### config.mk
export PLATFORM = asap7
export DESIGN_NAME = arp_tx
export DESIGN_NICKNAME = d
export VERILOG_FILES = /design/src/rtl/eth_pkg.sv /design/src/rtl/crc32_d8.sv /design/src/rtl/arp_tx.sv
export SDC_FILE = /design/constraint.sdc
export NUM_CORES = 1
export LEC_CHECK = 0
export ABC_CLOCK_PERIOD_IN_PS = 527
export BUFFER_PORTS_ARGS = -buffer_cell BUFx2_ASAP7_75t_R
export CORE_MARGIN = 2.5
export CORE_UTILIZATION = 50
export CORNER = BC
export DETAILED_ROUTE_END_ITERATION = 12
export HOLD_SLACK_MARGIN = 6.0
export PLACE_DENSITY = 0.71
export SYNTH_ARGS = -nofsm -noshare
export SYNTH_HDL_FRONTEND = slang
export SYNTH_SLANG_ARGS = --single-unit
### constraint.sdc
# times in ps, capacitances in fF
create_clock -name clk -period 527 [get_ports clk]
set_clock_uncertainty 10 [all_clocks]
set_input_delay 0 -clock clk [delete_from_list [all_inputs] [get_ports clk]]
set_output_delay 0 -clock clk [all_outputs]
set_load 5 [all_outputs]
### src/rtl/eth_pkg.sv
// eth_pkg -- constants, types and helpers shared by the Ethernet transmitters
// (ARP, ICMP) and the byte-wide CRC-32 engine.
//   - EtherType / ARP field constants
//   - preamble / SFD bytes
//   - CRC-32 init, reflected polynomial and good-frame residue
//   - transmit FSM state enum and per-state byte counts
//   - crc32_byte(): one reflected CRC-32 step over a byte, LSB first
package eth_pkg;

  localparam logic [15:0] ETH_TYPE_ARP   = 16'h0806;
  localparam logic [15:0] ARP_HTYPE_ETH  = 16'h0001;
  localparam logic [15:0] ARP_PTYPE_IPV4 = 16'h0800;
  localparam logic [7:0]  ARP_HLEN_ETH   = 8'h06;
  localparam logic [7:0]  ARP_PLEN_IPV4  = 8'h04;
  localparam logic [15:0] ARP_OP_REQ     = 16'h0001;
  localparam logic [15:0] ARP_OP_REPLY   = 16'h0002;

  localparam logic [7:0]  PREAMBLE_BYTE  = 8'h55;
  localparam logic [7:0]  SFD_BYTE       = 8'hD5;

  localparam logic [31:0] CRC32_INIT      = 32'hFFFF_FFFF;
  // 04C11DB7 bit-reversed, for the LSB-first (reflected) shift register
  localparam logic [31:0] CRC32_POLY_REFL = 32'hEDB8_8320;
  // Register value after a good frame + FCS, in non-reflected form
  localparam logic [31:0] CRC32_RESIDUE   = 32'hC704_DD7B;

  typedef enum logic [2:0] {
    IDLE,
    PREAMBLE,
    ETH_HDR,
    ARP_DATA,
    FCS,
    IFG
  } tx_state_t;

  localparam int PREAMBLE_LEN = 8;
  localparam int ETH_HDR_LEN  = 14;
  localparam int ARP_DATA_LEN = 46;
  localparam int FCS_LEN      = 4;

  function automatic logic [31:0] crc32_byte(input logic [31:0] crc_in,
                                             input logic [7:0]  data);
    logic [31:0] r;
    r = crc_in;
    for (int i = 0; i < 8; i++) begin
      r = (r >> 1) ^ ((r[0] ^ data[i]) ? CRC32_POLY_REFL : 32'h0);
    end
    return r;
  endfunction

endpackage

### src/rtl/crc32_d8.sv
// crc32_d8 -- byte-wide Ethernet CRC-32 (reflected, init FFFFFFFF).
// The register holds the raw (non-complemented) reflected CRC; the user
// complements it and sends it LSB byte first as the FCS.
//   clk    in   clock
//   rst_n  in   asynchronous active-low reset (register -> init)
//   clr    in   synchronous reload to init (wins over en)
//   en     in   fold data into the CRC this cycle
//   data   in   8-bit input byte
//   crc    out  current CRC register
module crc32_d8
  import eth_pkg::*;
(
  input  logic        clk,
  input  logic        rst_n,
  input  logic        clr,
  input  logic        en,
  input  logic [7:0]  data,
  output logic [31:0] crc
);

  logic [31:0] crc_next;

  always_comb begin
    crc_next = crc32_byte(crc, data);
  end

  always_ff @(posedge clk or negedge rst_n) begin
    if (!rst_n) begin
      crc <= CRC32_INIT;
    end else if (clr) begin
      crc <= CRC32_INIT;
    end else if (en) begin
      crc <= crc_next;
    end
  end

endmodule

### src/rtl/arp_tx.sv
// arp_tx -- builds an Ethernet II ARP request/reply frame and streams it as
// GMII bytes: preamble+SFD, 14-byte MAC header, 46-byte ARP body (incl. pad)
// and 4-byte FCS, then holds off for an inter-frame gap.
//   clk          in   GMII TX clock
//   rst_n        in   asynchronous active-low reset
//   arp_tx_en    in   start pulse, sampled only in IDLE
//   arp_tx_type  in   0 = request, 1 = reply (sampled with arp_tx_en)
//   des_mac      in   peer MAC (sampled with arp_tx_en)
//   des_ip       in   peer IP  (sampled with arp_tx_en)
//   gmii_tx_en   out  frame byte valid
//   gmii_txd     out  frame byte
//   tx_done      out  one-cycle pulse after the last FCS byte
//   tx_busy      out  high from accepted start until the gap has elapsed
module arp_tx
  import eth_pkg::*;
#(
  parameter logic [47:0] BOARD_MAC  = 48'h00_11_22_33_44_55,
  parameter logic [31:0] BOARD_IP   = 32'hC0_A8_01_0A,
  parameter int          IFG_CYCLES = 12
) (
  input  logic        clk,
  input  logic        rst_n,
  input  logic        arp_tx_en,
  input  logic        arp_tx_type,
  input  logic [47:0] des_mac,
  input  logic [31:0] des_ip,
  output logic        gmii_tx_en,
  output logic [7:0]  gmii_txd,
  output logic        tx_done,
  output logic        tx_busy
);

  // state/cnt always name the byte currently on the GMII outputs; the next
  // position is decoded combinationally so its byte can be registered on the
  // same edge the FSM advances, giving one cycle start-to-first-byte latency.
  tx_state_t   state;
  logic [5:0]  cnt;
  tx_state_t   nxt_state;
  logic [5:0]  nxt_cnt;

  logic        reply;
  logic [47:0] mac_lat;
  logic [31:0] ip_lat;

  logic [31:0]  crc;
  logic         crc_en;
  logic         crc_clr;
  logic         frame_on;
  logic [7:0]   nxt_byte;
  logic [111:0] hdr_vec;
  logic [111:0] hdr_sh;
  logic [223:0] arp_vec;
  logic [223:0] arp_sh;
  logic [31:0]  fcs_sh;

  always_comb begin
    nxt_state = state;
    nxt_cnt   = cnt + 6'd1;
    unique case (state)
      IDLE: begin
        nxt_cnt = '0;
        if (arp_tx_en) nxt_state = PREAMBLE;
      end
      PREAMBLE: if (cnt == 6'(PREAMBLE_LEN - 1)) begin nxt_state = ETH_HDR;  nxt_cnt = '0; end
      ETH_HDR:  if (cnt == 6'(ETH_HDR_LEN - 1))  begin nxt_state = ARP_DATA; nxt_cnt = '0; end
      ARP_DATA: if (cnt == 6'(ARP_DATA_LEN - 1)) begin nxt_state = FCS;      nxt_cnt = '0; end
      FCS:      if (cnt == 6'(FCS_LEN - 1))      begin nxt_state = IFG;      nxt_cnt = '0; end
      IFG:      if (cnt == 6'(IFG_CYCLES - 1))   begin nxt_state = IDLE;     nxt_cnt = '0; end
      default: begin
        nxt_state = IDLE;
        nxt_cnt   = '0;
      end
    endcase
  end

  // Header and ARP body as flat MSB-first vectors; byte n is the top byte
  // after shifting left by 8*n. Shifting past the 28 real ARP bytes yields
  // zeros, which is exactly the 18-byte pad.
  always_comb begin
    hdr_vec  = {(reply ? mac_lat : 48'hFFFF_FFFF_FFFF), BOARD_MAC, ETH_TYPE_ARP};
    arp_vec  = {ARP_HTYPE_ETH, ARP_PTYPE_IPV4, ARP_HLEN_ETH, ARP_PLEN_IPV4,
                (reply ? ARP_OP_REPLY : ARP_OP_REQ), BOARD_MAC, BOARD_IP,
                (reply ? mac_lat : 48'h0), ip_lat};
    hdr_sh   = hdr_vec << {nxt_cnt, 3'b000};
    arp_sh   = arp_vec << {nxt_cnt, 3'b000};
    fcs_sh   = ~crc >> {nxt_cnt, 3'b000};
    frame_on = (nxt_state == PREAMBLE) || (nxt_state == ETH_HDR) ||
               (nxt_state == ARP_DATA) || (nxt_state == FCS);
    crc_en   = (nxt_state == ETH_HDR) || (nxt_state == ARP_DATA);
    crc_clr  = (state == IDLE);
    unique case (nxt_state)
      PREAMBLE: nxt_byte = (nxt_cnt == 6'(PREAMBLE_LEN - 1)) ? SFD_BYTE : PREAMBLE_BYTE;
      ETH_HDR:  nxt_byte = hdr_sh[111:104];
      ARP_DATA: nxt_byte = arp_sh[223:216];
      FCS:      nxt_byte = fcs_sh[7:0];
      default:  nxt_byte = 8'h00;
    endcase
  end

  // The CRC absorbs each header/body byte on the edge it is registered to
  // the output, so it is complete by the edge that emits the first FCS byte.
  crc32_d8 u_crc (
    .clk   (clk),
    .rst_n (rst_n),
    .clr   (crc_clr),
    .en    (crc_en),
    .data  (nxt_byte),
    .crc   (crc)
  );

  always_ff @(posedge clk or negedge rst_n) begin
    if (!rst_n) begin
      state      <= IDLE;
      cnt        <= '0;
      reply      <= 1'b0;
      mac_lat    <= '0;
      ip_lat     <= '0;
      gmii_tx_en <= 1'b0;
      gmii_txd   <= 8'h00;
      tx_done    <= 1'b0;
      tx_busy    <= 1'b0;
    end else begin
      state      <= nxt_state;
      cnt        <= nxt_cnt;
      gmii_tx_en <= frame_on;
      gmii_txd   <= frame_on ? nxt_byte : 8'h00;
      tx_done    <= (state == FCS) && (nxt_state == IFG);
      if ((state == IDLE) && arp_tx_en) begin
        reply   <= arp_tx_type;
        mac_lat <= des_mac;
        ip_lat  <= des_ip;
        tx_busy <= 1'b1;
      end else if ((state == IFG) && (nxt_state == IDLE)) begin
        tx_busy <= 1'b0;
      end
    end
  end

endmodule

Word-level counts from Yosys, hierarchy flattened --
Cells that the tools add are included.
Operators by class: add/subtract/negate cells 1, multiply operators 0, div/mod/pow operators 0, magnitude comparators 0, equality and inequality tests 16, shift-type cells 3, multiplexer cells 31, bitwise logic cells 17, reductions and logical operators 11
Operators with widths (count):
- $mux 32 | 10
- $xor 31x32->32 | 8
- $shl 209x9->224 | 1
- $shl 112x9->112 | 1
- $mux 48 | 2
- $not 32->32 | 1
- $pmux 8 s4 | 1
- $shr 32x9->8 | 1
- $mux 6 | 5
- $pmux 6 s5 | 1
- $mux 3 | 6
- $pmux 3 s6 | 1
- $mux 8 | 2
- $eq 3x2->1 const B | 4
- $eq 3x3->1 const B | 4
- $eq 6x3->1 const B | 2
- $eq 6x4->1 const B | 2
- $xor 1x1->1 | 8
- $add 6x1->6 const B | 1
- $eq 3x1->1 const B | 2
- $eq 6x2->1 const B | 1
- $eq 6x6->1 const B | 1
- $logic_not 3->1 | 2
- $logic_or 1x1->1 | 4
- 4 further kinds | 8
Word-level totals: register bits 133, bits in latches 0, memory bits (writable) 0, ROM bits 0, bits of input ports 84, output and inout bits 11, word-level logic and storage cells 89, memories kept 0

Logic depth before layout (Yosys ltp) --
Gate-level depths: netlist of the first run.
depth in word-level cells 32, depth in mapped cells 17

Hierarchy --
From an unflattened synthesis of the first run, not the netlist that was laid out.
Second synthesis, totals: cells, all modules 955, area total of the unflattened synthesis 131.497 um^2
Modules (own cells, without submodules):
- arp_tx | times used 1, cells an instance 743, area each 98.663 um^2
- crc32_d8 | times used 1, cells an instance 212, area each 32.834 um^2

Worst setup path before layout of the first run --
No wires, ideal clock.
path kind register to register, start register cnt[1], end register u_crc.crc[20], library setup time 14.7 ps, arrival 423.8 ps, data required time 502.3 ps, path slack 78.5 ps, stages on the path, launching flop included 17, buffers on the path 3, clock period less this slack 448.5 ps, path through DFFASRHQNx1 BUFx3 INVx1 OR5x1 AO221x2 BUFx12f BUFx4f AO22x1 OA211x2 OA221x2 NOR2x1 AOI211x1 XNOR2x2 XNOR2x2 XOR2x2 XNOR2x1 OA21x2
Between the ends: cells in the longest elaborated chain, start to end 19
Ends and longest elaborated chain:
- from (decl) | RTL line arp_tx.sv:37 | logic [5:0] cnt;
- from (signal assigned) | RTL line arp_tx.sv:124 | cnt <= nxt_cnt;
- $add 6x1->6 (tied with other cells) | RTL line arp_tx.sv:58 | nxt_cnt = cnt + 6'd1;
- $mux 6 (tied with other cells) | RTL line arp_tx.sv:68 | IFG: if (cnt == 6'(IFG_CYCLES - 1)) begin nxt_state = IDLE; nxt_cnt = '0; end
- $pmux 6 s5 or $pmux 3 s6 (tied branches) | RTL line arp_tx.sv:59 | unique case (state)
- $shl 209x9->224 (tied with other cells) | RTL line arp_tx.sv:85 | arp_sh = arp_vec << {nxt_cnt, 3'b000};
- $pmux 8 s4 | RTL line arp_tx.sv:91 | unique case (nxt_state)
- $xor 1x1->1 | RTL line eth_pkg.sv:46 | r = (r >> 1) ^ ((r[0] ^ data[i]) ? CRC32_POLY_REFL : 32'h0);
- $mux 32 | RTL line eth_pkg.sv:46
- $xor 31x32->32 (6 in series) | RTL line eth_pkg.sv:46
- $xor 1x1->1 | RTL line eth_pkg.sv:46
- $mux 32 | RTL line eth_pkg.sv:46
- $xor 31x32->32 (2 in series) | RTL line eth_pkg.sv:46
- $mux 32 | RTL line crc32_d8.sv:32 | end else if (en) begin
- $mux 32 | RTL line crc32_d8.sv:30 | end else if (clr) begin
- to (signal assigned) | RTL line crc32_d8.sv:33 | crc <= crc_next;
- to (decl) | RTL line crc32_d8.sv:18 | output logic [31:0] crc
Parallel ways exist; a longest one is shown, timed or not. The select of a mux whose other input is x is not followed. A chain may end at the register's enable or synchronous reset.

Worst setup path after layout of the first run --
start register cnt[1], end register u_crc.crc[23]
Between the ends: cells in the longest elaborated chain, start to end 19
Ends and longest elaborated chain:
- $add 6x1->6 (tied with other cells) | RTL line arp_tx.sv:58
- $mux 6, on equally long branches
- $pmux 6 s5 (*) | RTL line arp_tx.sv:59
- via nxt_cnt[4] | RTL line arp_tx.sv:39 | logic [5:0] nxt_cnt;
- $shl 209x9->224 (tied with other cells) | RTL line arp_tx.sv:85
- $pmux 8 s4 (*) | RTL line arp_tx.sv:91
- $xor 1x1->1 | RTL line eth_pkg.sv:46
- $mux 32 | RTL line eth_pkg.sv:46
- $xor 31x32->32 (6 in series) | RTL line eth_pkg.sv:46
- $xor 1x1->1 | RTL line eth_pkg.sv:46
- $mux 32 | RTL line eth_pkg.sv:46
- $xor 31x32->32 | RTL line eth_pkg.sv:46
- $xor 31x32->32 (*) | RTL line eth_pkg.sv:46
- $mux 32 (*) | RTL line crc32_d8.sv:32
- $mux 32 (*) | RTL line crc32_d8.sv:30
The timed path passes the listed nets; every way through them passes the cells marked *. The select of a mux whose other input is x is not followed.

==> results of run 1 <==
## state kept, by name (all words and copies together), names as in the netlist
| name | count |
|---|---|
| cnt | 6 |
| tx_done | 1 |
| u_crc.crc | 32 |
| ip_lat | 32 |
| tx_busy | 1 |
| mac_lat | 48 |
| state | 3 |
| reply | 1 |
| gmii_txd | 8 |
| gmii_tx_en | 1 |
## power groups by stage
| stage | sequential [mW] | combinational, mW | clock (mW) |
|---|---|---|---|
| finish | 0.828 | 3.36 | 0.396 |
| detailed placement | 0.820 | 3.04 | 0 |
| CTS | 0.813 | 3.22 | 0.393 |
| global route | 0.832 | 3.43 | 0.406 |
| global placement | 0.820 | 3.03 | 0 |
| floorplan | 0.773 | 2.82 | 0 |
## synth_stat cells (all sizes together), types with 5 or more instances
cell type and n:
DFFASRHQN 133, AO21 131, NOR2 84, AND3 80
BUF 69, XNOR2 67, INV 49, NAND2 38
OA211 28, OA21 28, AND2 26, OR3 26
AOI21 22, AOI22 21, OR4 16, AND4 10
XOR2 9, AOI211 8, OAI21 8, OR2 8
AND5 6, AO211 6, AO221 6, AO222 6
AO32 6, OR5 6, AOI221 5, NAND3 5
OA33 5
## repair_timing
action,CTS,global route
hold buffers,255,242
setup buffers,0,0
endpoints found under the hold margin,146,148
gates resized for setup,0,0
## placed cells by master, fill, tap and decap left out, types with 21 or more instances in the layout
cell type / n
AND2x2: 25
AND3x1: 80
AO21x1: 131
AOI21x1: 22
AOI22x1: 21
BUFx2: 591
BUFx3: 21
DFFASRHQNx1: 133
INVx1: 45
NAND2x1: 36
NOR2x1: 84
OA211x2: 28
OA21x2: 28
OR3x1: 26
TIEHIx1: 133
XNOR2x2: 57
## per-stage QoR
stage / hold slack (ps) / util [%] / total power [mW] / area [µm²] / setup WS, ps
global route: 7.38 / 71.3 / 4.67 / 189 / 13.9
global placement: 4.71 / 55.5 / 3.85 / 147 / 37.9
CTS: -46.3 / 64.6 / 4.42 / 171 / 31.5
floorplan: -35.8 / - / 3.59 / 140 / 78.5
finish: 7.43 / 71.3 / 4.59 / 189 / 12.1
detailed placement: 4.87 / 55.5 / 3.86 / 147 / 35.1
## cell type report
| class | instances | area [µm²] |
|---|---|---|
| multi-input cells | 687 | 76.2 |
| fillers | 1066 | 76.1 |
| flip-flops and latches | 133 | 50.4 |
| repair buffers | 613 | 45.1 |
| tie cells | 133 | 5.82 |
| well taps | 120 | 3.50 |
| clock buffers | 18 | 3.44 |
| clock inverters | 14 | 2.23 |
| inverters | 49 | 2.20 |
## worst register-to-register path: cells and delay by family (launching register included)
family | cells | stage delay [ps]
simple gates | 3 | 125
buf+inv | 3 | 67
flops | 1 | 72
compound gates | 5 | 151
xor+xnor | 3 | 75
## metal layers
layer / wire length (µm) / share of wire (%) / vias up
M7: 2 / 0.043 / -
M6: 3 / 0.065 / 2
M5: 225 / 4.9 / 8
M4: 748 / 16 / 228
M3: 2300 / 50 / 1586
M2: 1340 / 29 / 7195
M1: - / - / 4624
## worst max path at each step
stage | startpoint | endpoint
6_report | cnt[1] | u_crc.crc[23]
5_1_grt | cnt[1] | u_crc.crc[20]
4_1_cts | cnt[3] | u_crc.crc[23]
3_5_place_dp | cnt[3] | u_crc.crc[23]
3_3_place_gp | cnt[3] | u_crc.crc[20]
2_1_floorplan | cnt[1] | u_crc.crc[20]
## cell families after synthesis
kind of cell | after synthesis | synth area share, %
AO/OA/AOI/OAI | 303 | 26.3
XOR/XNOR | 76 | 9.18
flip-flops | 133 | 37.5
other | 1 | 0.0325
AND/OR/NAND/NOR | 308 | 21.1
buffers and inverters | 118 | 5.94
==> results.py, run 1 <==
metrics = {
    "pwr": {
        "p_int_mw": 2.66,
        "switching_share_pct": 42.0,
        "switchingPower_mw": 1.93,
        "ir_worst_vdd_mv": 19.5,
        "power.density_nw_per_um2": 24300,
        "power.leakage_nw": 103,
        "seq_power_share_pct": 18.0,
        "power_frac_comb_pct": 73.3,
        "p_clk_share_pct": 8.6,
    },
    "grt": {
        "use_m3_pct": 19.6,
        "use_m2_pct": 22.0,
        "use_m4_pct": 3.20,
        "grt_max_degree": 71,
        "grt_pass1_wl_um": 5730,
        "grt.overflow.total": 0,
        "gr-max-usage-layer": "M2",
        "grt_pass1_vias": 10300,
        "grtUsageTotal_pct": 9.68,
    },
    "synthesis": {
        "synth_cell_type_count": 48,
        "synthTopCellsByArea": "DFFASRHQNx1 (37%), AO21x1 (8.5%), XNOR2x2 (6.8%)",
        "yosys.area.top_type_share_pct": 37.5,
        "syn_area_um2": 135,
        "synth-seq-cells": 133,
        "ys_seq_area_share_pct": 37.5,
        "synthFlopType": "DFFASRHQNx1",
        "synth_top_area_cell": "DFFASRHQNx1",
        "synth_warnings": 1,
        "avgSynthCellArea_um2": 0.143,
        "ys_async_sr_fraction_pct": 100,
        "netlist_instances": 939,
    },
    "place": {
        "hpwlAfterDp_um": 2570,
        "gp_congestion": 0.596,
        "port-buffer-count": 94,
        "dp_cells": 1238,
    },
    "setup_path": {
        "max_stage_delay_ps": 72,
        "critical_path_required_ps": 566,
        "slowest_stage": "DFFASRHQNx1",
        "rr_worst_depth": 14,
        "worstPathCellList": "INVx1 -> OR5x1 -> AO221x2 -> BUFx6f -> NAND2x1 -> INVx2 -> OA221x2 -> OA221x2 -> XNOR2x1 -> XNOR2x1 -> OA211x2 -> OR4x1 -> XNOR2x1 -> OA21x2",
        "cp_top_family": "compound AO/OA/AOI/OAI gates",
        "cp_num_cells": 14,
        "rrSetupSlack_ps": 12,
        "cp_common_cell": "XNOR2x1",
        "startpoint_type": "flip-flop",
        "r2r-end": "u_crc.crc[23]",
        "cp_max_fo": 37,
        "crit_path_end_kind": "flip-flop",
        "r2r_start": "cnt[1]",
        "criticalPathCategory": "reg -> reg",
        "arrival_ps": 554,
        "critPathBufInv": 3,
    },
    "sta": {
        "fmax_mhz": 1940,
        "setup-violations-final": 0,
        "grt_setup_unrepaired": "false",
        "relSlewSlack_pct": 42.5,
        "worstMarginPinSlew_ps": 184,
        "layout_min_cycle_time_ps": 515,
        "hold_violations": 0,
        "maxSlewViolCount": 0,
        "post-route-period-util_pct": 97.7,
        "tns_ps": 0,
    },
    "worst_hold_path": {
        "hp-class": "in -> reg",
        "holdPathStages": 8,
        "holdPathEnd": "ip_lat[19]",
        "hp-start": "des_ip[19]",
    },
    "route": {
        "num_vias": 13600,
        "drt_iter0_markers": 443,
        "wirelength_um": 4620,
        "avgViaCountPerCell": 7.72,
        "drc": 0,
        "wl_per_cell_um": 2.62,
        "drtPass1Iterations": 4,
        "route.antenna.remaining_nets": 0,
    },
    "die": {
        "fp-row-count": 60,
        "die_area_um2": 458,
        "fp.coreArea_um2": 265,
        "die_h_um": 21.4,
        "pin_count": 95,
        "start_util_pct": 50.8,
        "die_w_um": 21.4,
    },
    "run": {
        "drv_cap": 0,
    },
    "clock_tree": {
        "worstSkewPairLatency_ps": 65,
        "root_buffer": "BUFx4",
        "clkSlewWorstSetupHoldPaths_ps": 17,
        "cts_buffer_depth": 2,
        "numCtsBuffers": 17,
        "cts_sinks": 133,
        "cts_tree": "done",
        "htree_num_levels": 4,
    },
    "cells_and_area": {
        "num_antenna_cells": 0,
        "fin_nets": 1718,
        "syn2layout_area_growth_pct": 40.4,
        "instances_no_fill": 1767,
        "layout-drive-gt1-share_pct": 51.1,
    },
    "status": {
        "status": "finished, final reports clean",
    },
}
Power figures use the tool's default switching activity.
==> inputs of run 2 (changes only) <==
--- a/config.mk
+++ b/config.mk
@@ -5,14 +5,14 @@
 export SDC_FILE = /design/constraint.sdc
 export NUM_CORES = 1
 export LEC_CHECK = 0
-export ABC_CLOCK_PERIOD_IN_PS = 527
+export ABC_CLOCK_PERIOD_IN_PS = 550
 export BUFFER_PORTS_ARGS = -buffer_cell BUFx2_ASAP7_75t_R
 export CORE_MARGIN = 2.5
-export CORE_UTILIZATION = 50
+export CORE_UTILIZATION = 51
 export CORNER = BC
 export DETAILED_ROUTE_END_ITERATION = 12
 export HOLD_SLACK_MARGIN = 6.0
-export PLACE_DENSITY = 0.71
+export PLACE_DENSITY = 0.72
 export SYNTH_ARGS = -nofsm -noshare
 export SYNTH_HDL_FRONTEND = slang
 export SYNTH_SLANG_ARGS = --single-unit
==> constraint.sdc (replaced) <==
# times in ps, capacitances in fF
create_clock -name clk -period 550 [get_ports clk]
set_clock_uncertainty 10 [all_clocks]
set_input_delay 0 -clock clk [delete_from_list [all_inputs] [get_ports clk]]
set_output_delay 0 -clock clk [all_outputs]
set_load 5 [all_outputs]
==> run 2 against run 1 <==
  * Worst setup slack gained 17 ps
  * Non-clock buffer count did not move
  * Core utilization is 1.6 points higher
  * Cell count decreased by 0.17%
  * Power down 3.9%
  * Critical path depth is the same
  * Sequential cell count is the same
  * Clock power is 7.3% lower
  * First-iteration DRC count rose by 1.4%
  * Critical path type unchanged
  * Largest cell class unchanged
==> results.py, run 2 (same netlist as run 1, synthesis figures left out) <==
metrics = {
    "status": {
        "status": "finished, final reports clean",
    },
    "cells_and_area": {
        "final_util_pct": 72.9,
        "fin_nets": 1718,
        "num_antenna_cells": 0,
        "layout_commonest_cell": "BUFx2",
        "largestRegisters": "mac_lat x48, ip_lat x32, u_crc.crc x32",
        "layout-drive-gt1-share_pct": 51.0,
        "syn2layout_area_growth_pct": 39.8,
        "regMostFlops": "mac_lat",
        "largest_reg_flops": 48,
        "mostFrequentLayoutCells": "BUFx2 (592), DFFASRHQNx1 (133), TIEHIx1 (133)",
    },
    "sta": {
        "tns_ps": 0,
        "relSlewSlack_pct": 21.0,
        "grt_setup_unrepaired": "false",
        "post-route-period-util_pct": 94.8,
        "worstMarginPinSlew_ps": 253,
        "maxSlewViolCount": 0,
        "fmax_mhz": 1920,
        "hold_violations": 0,
        "setup-violations-final": 0,
        "layout_min_cycle_time_ps": 521,
    },
    "setup_path": {
        "r2r_start": "cnt[3]",
        "startpoint": "cnt[3]",
        "startpoint_type": "flip-flop",
        "cp-endpoint": "u_crc.crc[23]",
        "cp_max_fo": 32,
        "rr_worst_depth": 14,
        "r2r-end": "u_crc.crc[23]",
        "crit_path_end_kind": "flip-flop",
        "rrSetupSlack_ps": 29,
        "arrival_ps": 560,
        "criticalPathCategory": "reg -> reg",
        "critical_path_required_ps": 588,
    },
    "route": {
        "drt_iter0_markers": 449,
        "dr_wl_m3_um": 2440,
        "num_vias": 13900,
        "dr_wl_m4_um": 832,
        "route.antenna.remaining_nets": 0,
        "avgViaCountPerCell": 7.85,
        "drtPass1Iterations": 4,
        "drc": 0,
        "m2Wirelength_um": 1330,
        "wirelength_um": 4810,
        "wl_per_cell_um": 2.73,
    },
    "worst_hold_path": {
        "hp-class": "in -> async",
    },
    "pwr": {
        "power_mw": 4.41,
        "ir_worst_vdd_mv": 19.3,
        "power.density_nw_per_um2": 23400,
        "power.leakage_nw": 103,
    },
    "place": {
        "gp_congestion": 0.611,
        "hpwlAfterDp_um": 2580,
        "port-buffer-count": 94,
    },
    "clock_tree": {
        "numCtsBuffers": 17,
        "cts_sinks": 133,
        "worstSkewPairLatency_ps": 66,
        "clkSlewWorstSetupHoldPaths_ps": 13,
        "cts_buffer_depth": 2,
        "cts_resized": 0,
        "cts_setup_buffers": 0,
        "root_buffer": "BUFx4",
        "htree_num_levels": 4,
        "cts_tree": "done",
    },
    "die": {
        "start_util_pct": 52.2,
        "die_area_um2": 451,
        "die_w_um": 21.2,
        "die_h_um": 21.2,
        "pin_count": 95,
        "fp-row-count": 59,
        "fp.coreArea_um2": 258,
    },
    "grt": {
        "grtUsageTotal_pct": 9.73,
        "grt.overflow.total": 0,
        "grt_pass1_vias": 10300,
        "grt_pass1_wl_um": 5710,
        "grt_max_degree": 109,
    },
    "run": {
        "drv_cap": 0,
    },
}
run 2: changes by cell type in the layout (fill, tap and decap cells not counted), sizes merged:
| cell | previous run | this run |
|---|---|---|
| INV | 59 | 61 |
| CKINVDC | 4 | 1 |
run 2: repair_timing:
action,in CTS,in global routing
hold buffers,255,243
setup endpoints to repair,0,0
endpoints found under the hold margin,170,170
run 2: stage by stage:
step                      std cells  instance area [µm²]  setup WS (ps)  hold slack (ps)
after detailed placement       1235                  147           48.5             4.93
after floorplan                1071                  140            102            -35.8
after CTS                      1521                  170           44.8            -46.3
after global routing           1764                  188           30.9             9.66
final                          1764                  188           28.7             7.06
after global placement         1235                  147           52.6             4.71
run 2: worst min path at each step:
stage	startpoint	endpoint	depth (start not counted)
final	rst_n	u_crc.crc[19]	7
after CTS	rst_n	gmii_txd[3]	1
after floorplan	rst_n	u_crc.crc[0]	0
after detailed placement	des_mac[41]	mac_lat[41]	2
after global routing	des_mac[40]	mac_lat[40]	8
after global placement	des_mac[41]	mac_lat[41]	2
run 2: critical path, stage by stage, from the launching register on:
cell	delay [ps]
DFFASRHQNx1	66
OR2x2	28
OR5x1	46
AO221x2	46
BUFx6f	25
AO22x1	32
OA211x2	29
OA221x2	29
NOR2x1	10
AOI211x1	14
XNOR2x2	34
XNOR2x2	38
XOR2x2	38
XNOR2x1	20
OA21x2	17
run 2: routing by layer:
metal / track usage [%] / share of wire, %
M5: 1.83 / 4.3
M6: 0 / 0.10
M3: 20.1 / 51
M2: 21.9 / 28
M7: 0 / 0
M4: 3.32 / 17
run 2: where the power goes:
part / internal [mW] / leakage, nW / switching (mW)
Clock: 0.190 / 4.17 / 0.177
Sequential: 0.616 / 15.6 / 0.170
Combinational: 1.75 / 82.9 / 1.51
Total: 2.55 / 103 / 1.86
run 2: area by class of cell:
| type | count | area [µm²] |
|---|---|---|
| clock buffer | 18 | 3.44 |
| clock inverter | 13 | 1.41 |
| multi-input combinational | 687 | 76.2 |
| sequential | 133 | 50.4 |
| tap | 118 | 3.44 |
| tie | 133 | 5.82 |
| fill | 1016 | 69.9 |
| timing repair buffer | 613 | 45.2 |
| inverter | 49 | 2.20 |
